`src/rtl/aes256_decrypt_core_if.sv`:
```
// ----------------------------------------------------------------------------
// aes256_decrypt_core_if
// Request/response bundle between the AES-256 decryption core and its user.
//   start      : request to decrypt (sampled by the core only while idle)
//   ciphertext : 128-bit input block, byte 0 in bits [127:120]
//   rk_idx     : index 0..14 of the round key the core needs this cycle
//   rk_in      : round key for rk_idx, combinational from the key store
//   plaintext  : registered result, same byte order as ciphertext
//   done       : one-cycle pulse, plaintext valid from this cycle
//   busy       : high while a block is being processed
// master = requester / key store side, slave = the decryption core.
// ----------------------------------------------------------------------------
interface aes256_decrypt_core_if;
  logic         start;
  logic [127:0] ciphertext;
  logic [3:0]   rk_idx;
  logic [127:0] rk_in;
  logic [127:0] plaintext;
  logic         done;
  logic         busy;

  modport master (
    output start, ciphertext, rk_in,
    input  rk_idx, plaintext, done, busy
  );

  modport slave (
    input  start, ciphertext, rk_in,
    output rk_idx, plaintext, done, busy
  );
endinterface

```
`src/rtl/aes256_decrypt_core.sv`:
```
// ----------------------------------------------------------------------------
// aes256_decrypt_core
// Iterative AES-256 inverse cipher, one round per clock. Round keys are not
// stored here: the core publishes rk_idx and consumes rk_in in the same cycle.
// Sequence after an accepted start: INIT (AddRoundKey rk14), 13 x ROUND
// (rk13..rk1), FINAL (rk0, no InvMixColumns), DONE (done pulse).
// Ports:
//   clk    : clock, all state updates on the rising edge
//   rst_n  : asynchronous active-low reset
//   io_bus : aes256_decrypt_core_if.slave (start, ciphertext, rk_idx, rk_in,
//            plaintext, done, busy)
// ----------------------------------------------------------------------------

// Inverse S-box, one byte. Pure lookup into a constant table.
module inv_sbox (
  input  logic [7:0] i_byte,
  output logic [7:0] o_byte
);
  // NOTE: a constant table holds no state, so there is nothing to reset here.
  localparam logic [2047:0] C_TABLE = {
    128'h52096ad53036a538bf40a39e81f3d7fb,
    128'h7ce339829b2fff87348e4344c4dee9cb,
    128'h547b9432a6c2233dee4c950b42fac34e,
    128'h082ea16628d924b2765ba2496d8bd125,
    128'h72f8f66486689816d4a45ccc5d65b692,
    128'h6c704850fdedb9da5e154657a78d9d84,
    128'h90d8ab008cbcd30af7e45805b8b34506,
    128'hd02c1e8fca3f0f02c1afbd0301138a6b,
    128'h3a9111414f67dcea97f2cfcef0b4e673,
    128'h96ac7422e7ad3585e2f937e81c75df6e,
    128'h47f11a711d29c5896fb7620eaa18be1b,
    128'hfc563e4bc6d279209adbc0fe78cd5af4,
    128'h1fdda8338807c731b11210592780ec5f,
    128'h60517fa919b54a0d2de57a9f93c99cef,
    128'ha0e03b4dae2af5b0c8ebbb3c83539961,
    128'h172b047eba77d626e169146355210c7d
  };

  // Entry x sits at bits [8*(255-x) +: 8]; for a byte, ~x equals 255-x.
  assign o_byte = C_TABLE[{~i_byte, 3'b000} +: 8];
endmodule

module aes256_decrypt_core (
  input logic                   clk,
  input logic                   rst_n,
  aes256_decrypt_core_if.slave  io_bus
);

  localparam logic [2:0] S_IDLE  = 3'd0;
  localparam logic [2:0] S_INIT  = 3'd1;
  localparam logic [2:0] S_ROUND = 3'd2;
  localparam logic [2:0] S_FINAL = 3'd3;
  localparam logic [2:0] S_DONE  = 3'd4;

  logic [2:0]   r_fsm;
  logic [3:0]   r_cnt;
  logic [127:0] r_state;
  logic [127:0] r_plaintext;

  logic [127:0] w_shifted;
  logic [127:0] w_subbed;
  logic [127:0] w_added;
  logic [127:0] w_mixed;
  logic [3:0]   w_rk_idx;
  logic         w_busy;
  logic         w_done;

  // GF(2^8) doubling, reduction polynomial 0x11B.
  function automatic logic [7:0] xt(input logic [7:0] b);
    return {b[6:0], 1'b0} ^ (b[7] ? 8'h1b : 8'h00);
  endfunction

  // One column of InvMixColumns; s0 is the most significant byte.
  function automatic logic [31:0] inv_mix_col(input logic [31:0] col);
    logic [7:0] s [4];
    logic [7:0] m9 [4];
    logic [7:0] mb [4];
    logic [7:0] md [4];
    logic [7:0] me [4];
    logic [7:0] x2, x4, x8;
    for (int i = 0; i < 4; i++) begin
      s[i]  = col[31-8*i -: 8];
      x2    = xt(s[i]);
      x4    = xt(x2);
      x8    = xt(x4);
      m9[i] = x8 ^ s[i];
      mb[i] = x8 ^ x2 ^ s[i];
      md[i] = x8 ^ x4 ^ s[i];
      me[i] = x8 ^ x4 ^ x2;
    end
    return {me[0] ^ mb[1] ^ md[2] ^ m9[3],
            m9[0] ^ me[1] ^ mb[2] ^ md[3],
            md[0] ^ m9[1] ^ me[2] ^ mb[3],
            mb[0] ^ md[1] ^ m9[2] ^ me[3]};
  endfunction

  // InvShiftRows: row r of column c takes the byte from column (c - r) mod 4.
  // Byte index 4*c + r lives at bits [127 - 8*(4*c + r) -: 8].
  for (genvar c = 0; c < 4; c++) begin : g_col
    for (genvar r = 0; r < 4; r++) begin : g_row
      localparam int SRC = 4 * ((c + 4 - r) % 4) + r;
      assign w_shifted[127-8*(4*c+r) -: 8] = r_state[127-8*SRC -: 8];
    end
  end

  for (genvar k = 0; k < 16; k++) begin : g_isb
    inv_sbox u_inv_sbox (
      .i_byte (w_shifted[127-8*k -: 8]),
      .o_byte (w_subbed[127-8*k -: 8])
    );
  end

  // The round key is applied before InvMixColumns (standard inverse cipher,
  // not the equivalent inverse cipher), so rk_in is used unmodified.
  assign w_added = w_subbed ^ io_bus.rk_in;

  for (genvar c = 0; c < 4; c++) begin : g_imc
    assign w_mixed[127-32*c -: 32] = inv_mix_col(w_added[127-32*c -: 32]);
  end

  always_ff @(posedge clk or negedge rst_n) begin
    // NOTE: non-blocking assignments so every register samples pre-edge values.
    if (!rst_n) begin
      r_fsm       <= S_IDLE;
      r_cnt       <= 4'd0;
      r_state     <= '0;
      r_plaintext <= '0;
    end else begin
      case (r_fsm)
        S_IDLE: begin
          if (io_bus.start) begin
            r_state <= io_bus.ciphertext;
            r_cnt   <= 4'd13;
            r_fsm   <= S_INIT;
          end
        end
        S_INIT: begin
          r_state <= r_state ^ io_bus.rk_in;
          r_fsm   <= S_ROUND;
        end
        S_ROUND: begin
          r_state <= w_mixed;
          r_cnt   <= r_cnt - 4'd1;
          if (r_cnt == 4'd1) r_fsm <= S_FINAL;
        end
        S_FINAL: begin
          r_plaintext <= w_added;
          r_fsm       <= S_DONE;
        end
        S_DONE:  r_fsm <= S_IDLE;
        default: r_fsm <= S_IDLE;
      endcase
    end
  end

  always_comb begin
    // NOTE: default first so every path assigns w_rk_idx and no latch appears.
    w_rk_idx = 4'd14;
    case (r_fsm)
      S_ROUND: w_rk_idx = r_cnt;
      S_FINAL: w_rk_idx = 4'd0;
      default: ;
    endcase
  end

  assign w_busy = (r_fsm == S_INIT) || (r_fsm == S_ROUND) || (r_fsm == S_FINAL);
  assign w_done = (r_fsm == S_DONE);

  assign io_bus.rk_idx    = w_rk_idx;
  assign io_bus.plaintext = r_plaintext;
  assign io_bus.done      = w_done;
  assign io_bus.busy      = w_busy;

endmodule

```
`src/flat_wrapper.sv`:
```
// flat-port wrapper written by rule: the top's interface ports become plain ports
module aes256_decrypt_core_flat 
  (clk, rst_n, io_bus_start, io_bus_ciphertext, io_bus_rk_in, io_bus_rk_idx, io_bus_plaintext, io_bus_done, io_bus_busy);
  aes256_decrypt_core_if io_bus_i ();
  input logic clk;
  input logic rst_n;
  input wire logic [$bits(io_bus_i.start)-1:0] io_bus_start;
  input wire logic [$bits(io_bus_i.ciphertext)-1:0] io_bus_ciphertext;
  input wire logic [$bits(io_bus_i.rk_in)-1:0] io_bus_rk_in;
  output wire logic [$bits(io_bus_i.rk_idx)-1:0] io_bus_rk_idx;
  output wire logic [$bits(io_bus_i.plaintext)-1:0] io_bus_plaintext;
  output wire logic [$bits(io_bus_i.done)-1:0] io_bus_done;
  output wire logic [$bits(io_bus_i.busy)-1:0] io_bus_busy;
  assign io_bus_i.start = io_bus_start;
  assign io_bus_i.ciphertext = io_bus_ciphertext;
  assign io_bus_i.rk_in = io_bus_rk_in;
  assign io_bus_rk_idx = io_bus_i.rk_idx;
  assign io_bus_plaintext = io_bus_i.plaintext;
  assign io_bus_done = io_bus_i.done;
  assign io_bus_busy = io_bus_i.busy;
  aes256_decrypt_core u_core (.clk(clk), .rst_n(rst_n), .io_bus(io_bus_i));
endmodule
```
`config.mk`:
```
export PLATFORM = ihp-sg13g2
export DESIGN_NAME = aes256_decrypt_core_flat
export DESIGN_NICKNAME = d
export VERILOG_FILES = /design/src/rtl/aes256_decrypt_core_if.sv /design/src/rtl/aes256_decrypt_core.sv /design/src/flat_wrapper.sv
export SDC_FILE = /design/constraint.sdc
export NUM_CORES = 2
export LEC_CHECK = 0
export BUFFER_PORTS_ARGS = -buffer_cell sg13g2_buf_2
export CAP_MARGIN = 20
export CORE_MARGIN = 25
export CORE_UTILIZATION = 55
export CTS_CLUSTER_DIAMETER = 120
export CTS_CLUSTER_SIZE = 6
export DETAILED_ROUTE_END_ITERATION = 7
export GPL_TIMING_DRIVEN = 0
export PLACE_DENSITY = 0.79
export SETUP_SLACK_MARGIN = 0.4
export SLEW_MARGIN = 20
export SYNTH_ARGS = -nofsm -noshare
export SYNTH_HDL_FRONTEND = slang
export SYNTH_HIERARCHICAL = 1
export SYNTH_SLANG_ARGS = --single-unit
```
`constraint.sdc`:
```
create_clock -name clk -period 6.5 [get_ports clk]
set_input_delay 1.3 -clock clk [delete_from_list [all_inputs] [get_ports clk]]
set_output_delay 1.3 -clock clk [all_outputs]
set_load 0.02 [all_outputs]
```
## After elaboration in Yosys (flattened, before gate mapping)

Index checks and enable logic that the tools add are counted.

| storage, ports and cells | value |
|---|---|
| output and inout bits | 134 |
| logic and storage cells | 302 |
| bits of input ports | 259 |
| register bits after elaboration | 263 |

| operators by class | value |
|---|---|
| bitwise operators | 210 |
| reduce and logical (&&, ||, !) cells | 8 |
| shift-type cells | 16 |
| muxes and demuxes | 56 |
| eq/ne operators | 7 |
| add/subtract/negate cells | 1 |

Operators by type and width:

| operator | count |
|---|---|
| $shiftx A2048 B12 Y8 const A | 16 |
| $xor A8 B8 Y8 | 192 |
| $pmux W128 S3 | 1 |
| $xor A128 B128 Y128 | 2 |
| $mux W5 | 48 |
| $mux W128 | 1 |
| $not A8 Y8 | 16 |
| $pmux W4 S2 | 2 |
| $pmux W3 S4 | 1 |
| $eq A3 B2 Y1 const B | 2 |
| $mux W3 | 2 |
| $reduce_and A2 Y1 | 3 |
| $eq A4 B1 Y1 const B | 1 |
| $mux W4 | 1 |
| $sub A4 B1 Y4 const B | 1 |
| $eq A3 B1 Y1 const B | 1 |
| $eq A3 B3 Y1 const B | 1 |
| $logic_not A3 Y1 | 1 |
| $reduce_bool A3 Y1 | 1 |
| $logic_or A1 B1 Y1 | 2 |
| $ne A2 B1 Y1 const B | 1 |
| $ne A2 B2 Y1 const B | 1 |
| $reduce_bool A2 Y1 | 1 |

## Longest topological paths before layout

| depth | value |
|---|---|
| depth in word-level cells | 15 |
| gate-level depth with buffers | 20 |
| mapped depth without buffers | 15 |

## Modules after synthesis

Netlist, hierarchy kept.

By module, submodules not included:

| module | times used | area an instance (µm²) | cells an instance |
|---|---|---|---|
| inv_sbox (u_core.g_isb[10].u_inv_sbox ...) | 15 | 6,614.5 | 615 |
| aes256_decrypt_core | 1 | 37,975.3 | 2,429 |
| inv_sbox (u_core.g_isb[0].u_inv_sbox) | 1 | 6,539.6 | 625 |

## Worst setup path before layout

No wires, ideal clock.

| path | value |
|---|---|
| path type | in2reg |
| start | input port io_bus_rk_in[86] |
| end | register u_core.r_state[89] |
| stages on the path | 10 |
| required time | 6.378 ns |
| data arrival time | 2.714 ns |
| setup slack | 3.664 ns |
| buffers on the path | 1 |
| cells stage by stage | xnor2_1 -> buf_2 -> xnor2_1 -> xnor2_1 -> xnor2_1 -> xor2_1 -> xor2_1 -> xor2_1 -> o21ai_1 -> mux2_1 |

| between the ends | value |
|---|---|
| cells in the longest elaborated chain, start to end | 11 |

RTL lines:

| item | RTL line | RTL |
|---|---|---|
| start: declaration | flat_wrapper.sv:9 | `input wire logic [$bits(io_bus_i.rk_in)-1:0] io_bus_rk_in;` |
| $xor A128 B128 Y128 | aes256_decrypt_core.sv:115 | `assign w_added = w_subbed ^ io_bus.rk_in;` |
| $xor A8 B8 Y8 | aes256_decrypt_core.sv:70 | `return {b[6:0], 1'b0} ^ (b[7] ? 8'h1b : 8'h00);` |
| $mux W5 | aes256_decrypt_core.sv:70 |  |
| $xor A8 B8 Y8 (2 in a row) | aes256_decrypt_core.sv:70 |  |
| $xor A8 B8 Y8 (2 in a row) | aes256_decrypt_core.sv:87 | `mb[i] = x8 ^ x2 ^ s[i];` |
| $xor A8 B8 Y8 (3 in a row) | aes256_decrypt_core.sv:91 | `return {me[0] ^ mb[1] ^ md[2] ^ m9[3],` |
| $pmux W128 S3 | aes256_decrypt_core.sv:129 | `case (r_fsm)` |
| end signal: assignment | aes256_decrypt_core.sv:132 | `r_state <= io_bus.ciphertext;` |
| end signal: assignment | aes256_decrypt_core.sv:138 | `r_state <= r_state ^ io_bus.rk_in;` |
| end signal: assignment | aes256_decrypt_core.sv:142 | `r_state <= w_mixed;` |
| end: declaration | aes256_decrypt_core.sv:57 | `logic [127:0] r_state;` |

No other way between the ends.
A chain may end at the register's enable or synchronous reset.

## Worst setup path in the final report

| path | value |
|---|---|
| start | register u_core.r_state[122] |
| end | register u_core.r_state[108] |

| between the ends | value |
|---|---|
| cells in the longest elaborated chain, start to end | 13 |
| elaborated cells between the ends (all ways) | 15 |
| classes of those cells | shift (1); mux (4); bitwise (10) |

RTL lines:

| item | RTL line | RTL |
|---|---|---|
| $not A8 Y8 * | aes256_decrypt_core.sv:40 | `assign o_byte = C_TABLE[{~i_byte, 3'b000} +: 8];` |
| $shiftx A2048 B12 Y8 * | aes256_decrypt_core.sv:40 |  |
| net u_core.w_subbed[126] | aes256_decrypt_core.sv:61 | `logic [127:0] w_subbed;` |
| $xor A128 B128 Y128 * | aes256_decrypt_core.sv:115 |  |
| $xor A8 B8 Y8 * | aes256_decrypt_core.sv:70 |  |
| $mux W5 * | aes256_decrypt_core.sv:70 |  |
| $xor A8 B8 Y8 * | aes256_decrypt_core.sv:70 |  |
| $xor A8 B8 Y8 | aes256_decrypt_core.sv:70 |  |
| $xor A8 B8 Y8 * (2 in a row) | aes256_decrypt_core.sv:88 | `md[i] = x8 ^ x4 ^ s[i];` |
| $xor A8 B8 Y8 * (3 in a row) | aes256_decrypt_core.sv:93 | `md[0] ^ m9[1] ^ me[2] ^ mb[3],` |
| $pmux W128 S3 * | aes256_decrypt_core.sv:129 |  |

Mark *: on every way through the listed nets, which the timed path passes. The rest lies on a longest branch.

==> PnR_summary.wiki <==
{| class="wikitable"
! Metric !! Value
|-
| Fin Hold WS || 0.283 ns
|-
| Final Setup Violations || 0
|-
| Via count of the first global-routing pass || 113,000
|-
| Clock-pin slew on the worst setup and hold paths || 0.03 ns
|-
| H-tree lvl count || 3
|-
| Iteration count of the initial detailed-routing pass || 8
|-
| Final worst path period need || 4.70 ns
|-
| Gp weighted congestion || 0.859
|-
| TritonCTS clock tree || built
|-
| Max Root-Sink Buffers || 3
|-
| Total standard cell area after synthesis || 144,000 um2
|-
| Net Count, Synth || 12,500
|-
| Xor/xnor share of the synthesized area || 0.113
|-
| Required time of the critical path || 6.67 ns
|-
| Count of clock tree sinks || 263
|-
| Cell with the largest stage delay on the worst path || sg13g2_xor2_1
|-
| Fraction of final layout cells sized beyond drive strength 1 || 0.152
|-
| P&R area growth vs syn || 10.8%
|-
| Failing checks || design-rule violations
|-
| Number of max-fanout violations in the final report || 0
|-
| Cells resized by post-CTS repair || 0
|-
| Number of CTS-inserted buffers || 54
|-
| Fraction of the mapped netlist area in compound gates || 0.335
|-
| Max Clk Rate || 213 MHz
|-
| Warnings, synthesis || 20
|-
| Area occupied by multi-input gates || 106,000 um2
|-
| Run status || finished with violations
|-
| # port buffers || 380
|-
| Top post-synthesis cells by area || sg13g2_o21ai_1, sg13g2_dfrbpq_1, sg13g2_a221oi_1, sg13g2_xnor2_1, sg13g2_a21oi_1
|-
| Mux contribution to synthesized area || 0.0121
|-
| Setup bufs post-CTS || 0
|-
| Initial antenna violation count || 13
|-
| Crit path top cell by count || sg13g2_buf_1
|-
| Area inside the core boundary || 259,000 um2
|-
| Largest stage delay on the critical path || 0.33 ns
|-
| Count of maximum capacitance violations || 0
|-
| Instance count of the mapped netlist || 12,300
|-
| Number of endpoints with negative hold slack in the final report || 0
|-
| Number of distinct standard cells referenced by the synthesized netlist || 43
|-
| I/O pin cnt || 393
|-
| Worst path cell trace || buf_8 > buf_1 > buf_4 > buf_1 > buf_4 > buf_1 > buf_2 > buf_1 > a22oi_1 > o21ai_1 > nor2b_1 > nor3_1 > xnor2_1 > buf_1 > xnor2_1 > xor2_1 > xnor2_1 > xor2_1 > xnor2_1 > xor2_1 > nand2_1 > a22oi_1
|-
| Cell type with the largest total area after synthesis || sg13g2_o21ai_1
|-
| Average routed wire per standard cell || 48.5 um
|-
| Clock latency of the later-clocked register in the worst-skew pair || 0.37 ns
|-
| Remaining design rule violation count || 460
|-
| Least-Margin Pin Slew || 0.638 ns
|-
| Initial Util || 0.556
|-
| Global-route wire length before repair || 939,000 um
|-
| # hold bufs at CTS || 0
|-
| Overall overflow remaining after global route || 0
|-
| Total Metal4 wirelength after detailed routing || 162,000 um
|-
| Antenna viol nets, final || 0
|-
| Simple-gate area share of the yosys netlist || 0.274
|-
| Uppermost layer routed || Metal5
|-
| Commonest non-fill, non-tap cell in the layout || sg13g2_o21ai_1
|-
| Crit Path Max Fanout || 8
|-
| Detailed-placement wirelength estimate || 547,000 um
|-
| Largest family of logic cells by synthesized area || compound AO/OA/AOI/OAI gates
|-
| Filler cells || 14,200
|-
| DRT Metal2 WL || 193,000 um
|-
| Die area || 315,000 um2
|-
| Iter 0 DRT Violations || 27,500
|-
| Die height || 561 um
|-
| Total via count after detailed routing || 126,000
|-
| Largest net degree at the start of global routing || 9
|-
| Critical Path Start Type || flop
|-
| Total Metal3 wirelength after detailed routing || 247,000 um
|-
| Period utilisation layout || 0.722
|-
| Horizontal die dimension || 561 um
|-
| Drt total wl || 680,000 um
|-
| Number of flip-flops and latches in the synthesized netlist || 263
|-
| Worst relative slew slack || 0.745
|-
| Worst min path class || reg -> reg
|-
| Critical path endpoint category || flop
|-
| Final Slew Violations || 0
|-
| Combined flip-flop and latch cell area || 12,900 um2
|-
| Seq/Total Area, Yosys || 0.0896
|-
| Number of rows created at floorplan || 134
|-
| Worst Path Class, Setup || reg -> reg
|-
| Global-route total usage across every layer || 0.263
|-
| Arrival time at the worst endpoint || 4.87 ns
|-
| Master cell of the clock root buffer || sg13g2_buf_16
|-
| Post-synthesis area per instance || 11.7 um2
|-
| Vias per cell || 8.97
|-
| Synth top area share || 0.122
|-
| RSZ-0062 raised after global routing || false
|-
| Clock Skew || 0.0745 ns
|-
| Number of nets in the final layout || 14,300
|-
| Well-tap cell count || 0
|-
| Commonest non-fill, non-tap cells in the layout || sg13g2_o21ai_1, sg13g2_buf_1, sg13g2_nand2_1
|-
| Total Neg Setup Slack || 0 ns
|}
[stage by stage]
stage	instance area [um2]	utilization	worst slack (ns)	cells
3_3_place_gp	147000	0.569	1.23	12700
2_1_floorplan	144000	-	3.66	12300
5_1_grt	159000	0.616	1.72	14000
4_1_cts	159000	0.615	2.03	14000
6_report	159000	0.616	1.80	14000
3_5_place_dp	157000	0.605	2.04	14000
[worst max-delay path: cells and delay by family (launching register included)]
kind / cells / cell delay [ns]
AOI/OAI and AO/OA: 3 / 0.34
xor gates and xnor gates: 7 / 1.65
buffers and inverters: 9 / 1.84
DFF: 1 / 0.21
and+or+nand+nor: 3 / 0.45
[cells by family (layout without fill, tap and decap cells)]
kind of cell,count (synthesis),after routing
other cells,0,11
flops,263,263
xor+xnor,1118,1118
mux,95,95
simple gates,4420,4420
buf+inv,1785,3516
compound gates,4598,4598
[cell type report]
class	instances	share of cell area
clock buffers	57	0.0162
repair buffers	1671	0.0805
diodes	11	0.000376
multi-input cells	10200	0.663
clock inverters	3	0.000148
plain buffers	1577	0.150
inverters	208	0.00837
flip-flops and latches	263	0.0809
[Yosys cell counts (all sizes together)]
| library cell | number |
|---|---|
| o21ai | 1927 |
| buf | 1576 |
| nand2 | 1293 |
| a21oi | 1094 |
| nor2 | 909 |
| a221oi | 881 |
| xnor2 | 857 |
| a22oi | 450 |
| nor2b | 367 |
| nand2b | 355 |
| nor3 | 313 |
| and2 | 269 |
| dfrbpq | 263 |
| xor2 | 261 |
| a21o | 246 |
| inv | 208 |
| or2 | 208 |
| nand3 | 204 |
| or3 | 110 |
| nor4 | 95 |
| mux2 | 94 |
| nand3b | 94 |
| nand4 | 94 |
| and4 | 47 |
| or4 | 32 |
| and3 | 30 |
| dlygate4sd2 | 1 |
| mux4 | 1 |
[metal layers]
metal | track usage | vias to the layer above
Metal2 | 0.471 | 51700
Metal1 | - | 47300
Metal5 | 0.0541 | -
Metal3 | 0.395 | 18600
Metal4 | 0.146 | 8132
[sequential cells by signal, indices dropped and copies added (netlist names)]
| register | count |
|---|---|
| u_core/io_bus.plaintext | 128 |
| u_core/r_cnt | 4 |
| u_core/r_fsm | 3 |
| u_core/r_state | 128 |
[final timing paths]
path / to / start / cells after the start / slack [ns]
max reg2reg: u_core/r_state[108] / u_core/r_state[122] / 22 / 1.80
max in group asynchronous: u_core/r_state[53] / rst_n / 7 / 3.68
min in group asynchronous: u_core/r_state[96] / rst_n / 3 / 1.71
min: u_core/io_bus.plaintext[117] / u_core/io_bus.plaintext[117] / 2 / 0.28
max: u_core/r_state[108] / u_core/r_state[122] / 22 / 1.80
min reg2reg: u_core/io_bus.plaintext[117] / u_core/io_bus.plaintext[117] / 2 / 0.28
Power is not shown: default switching activity piles up to over one toggle a cycle in this logic, so the estimate is an artifact.
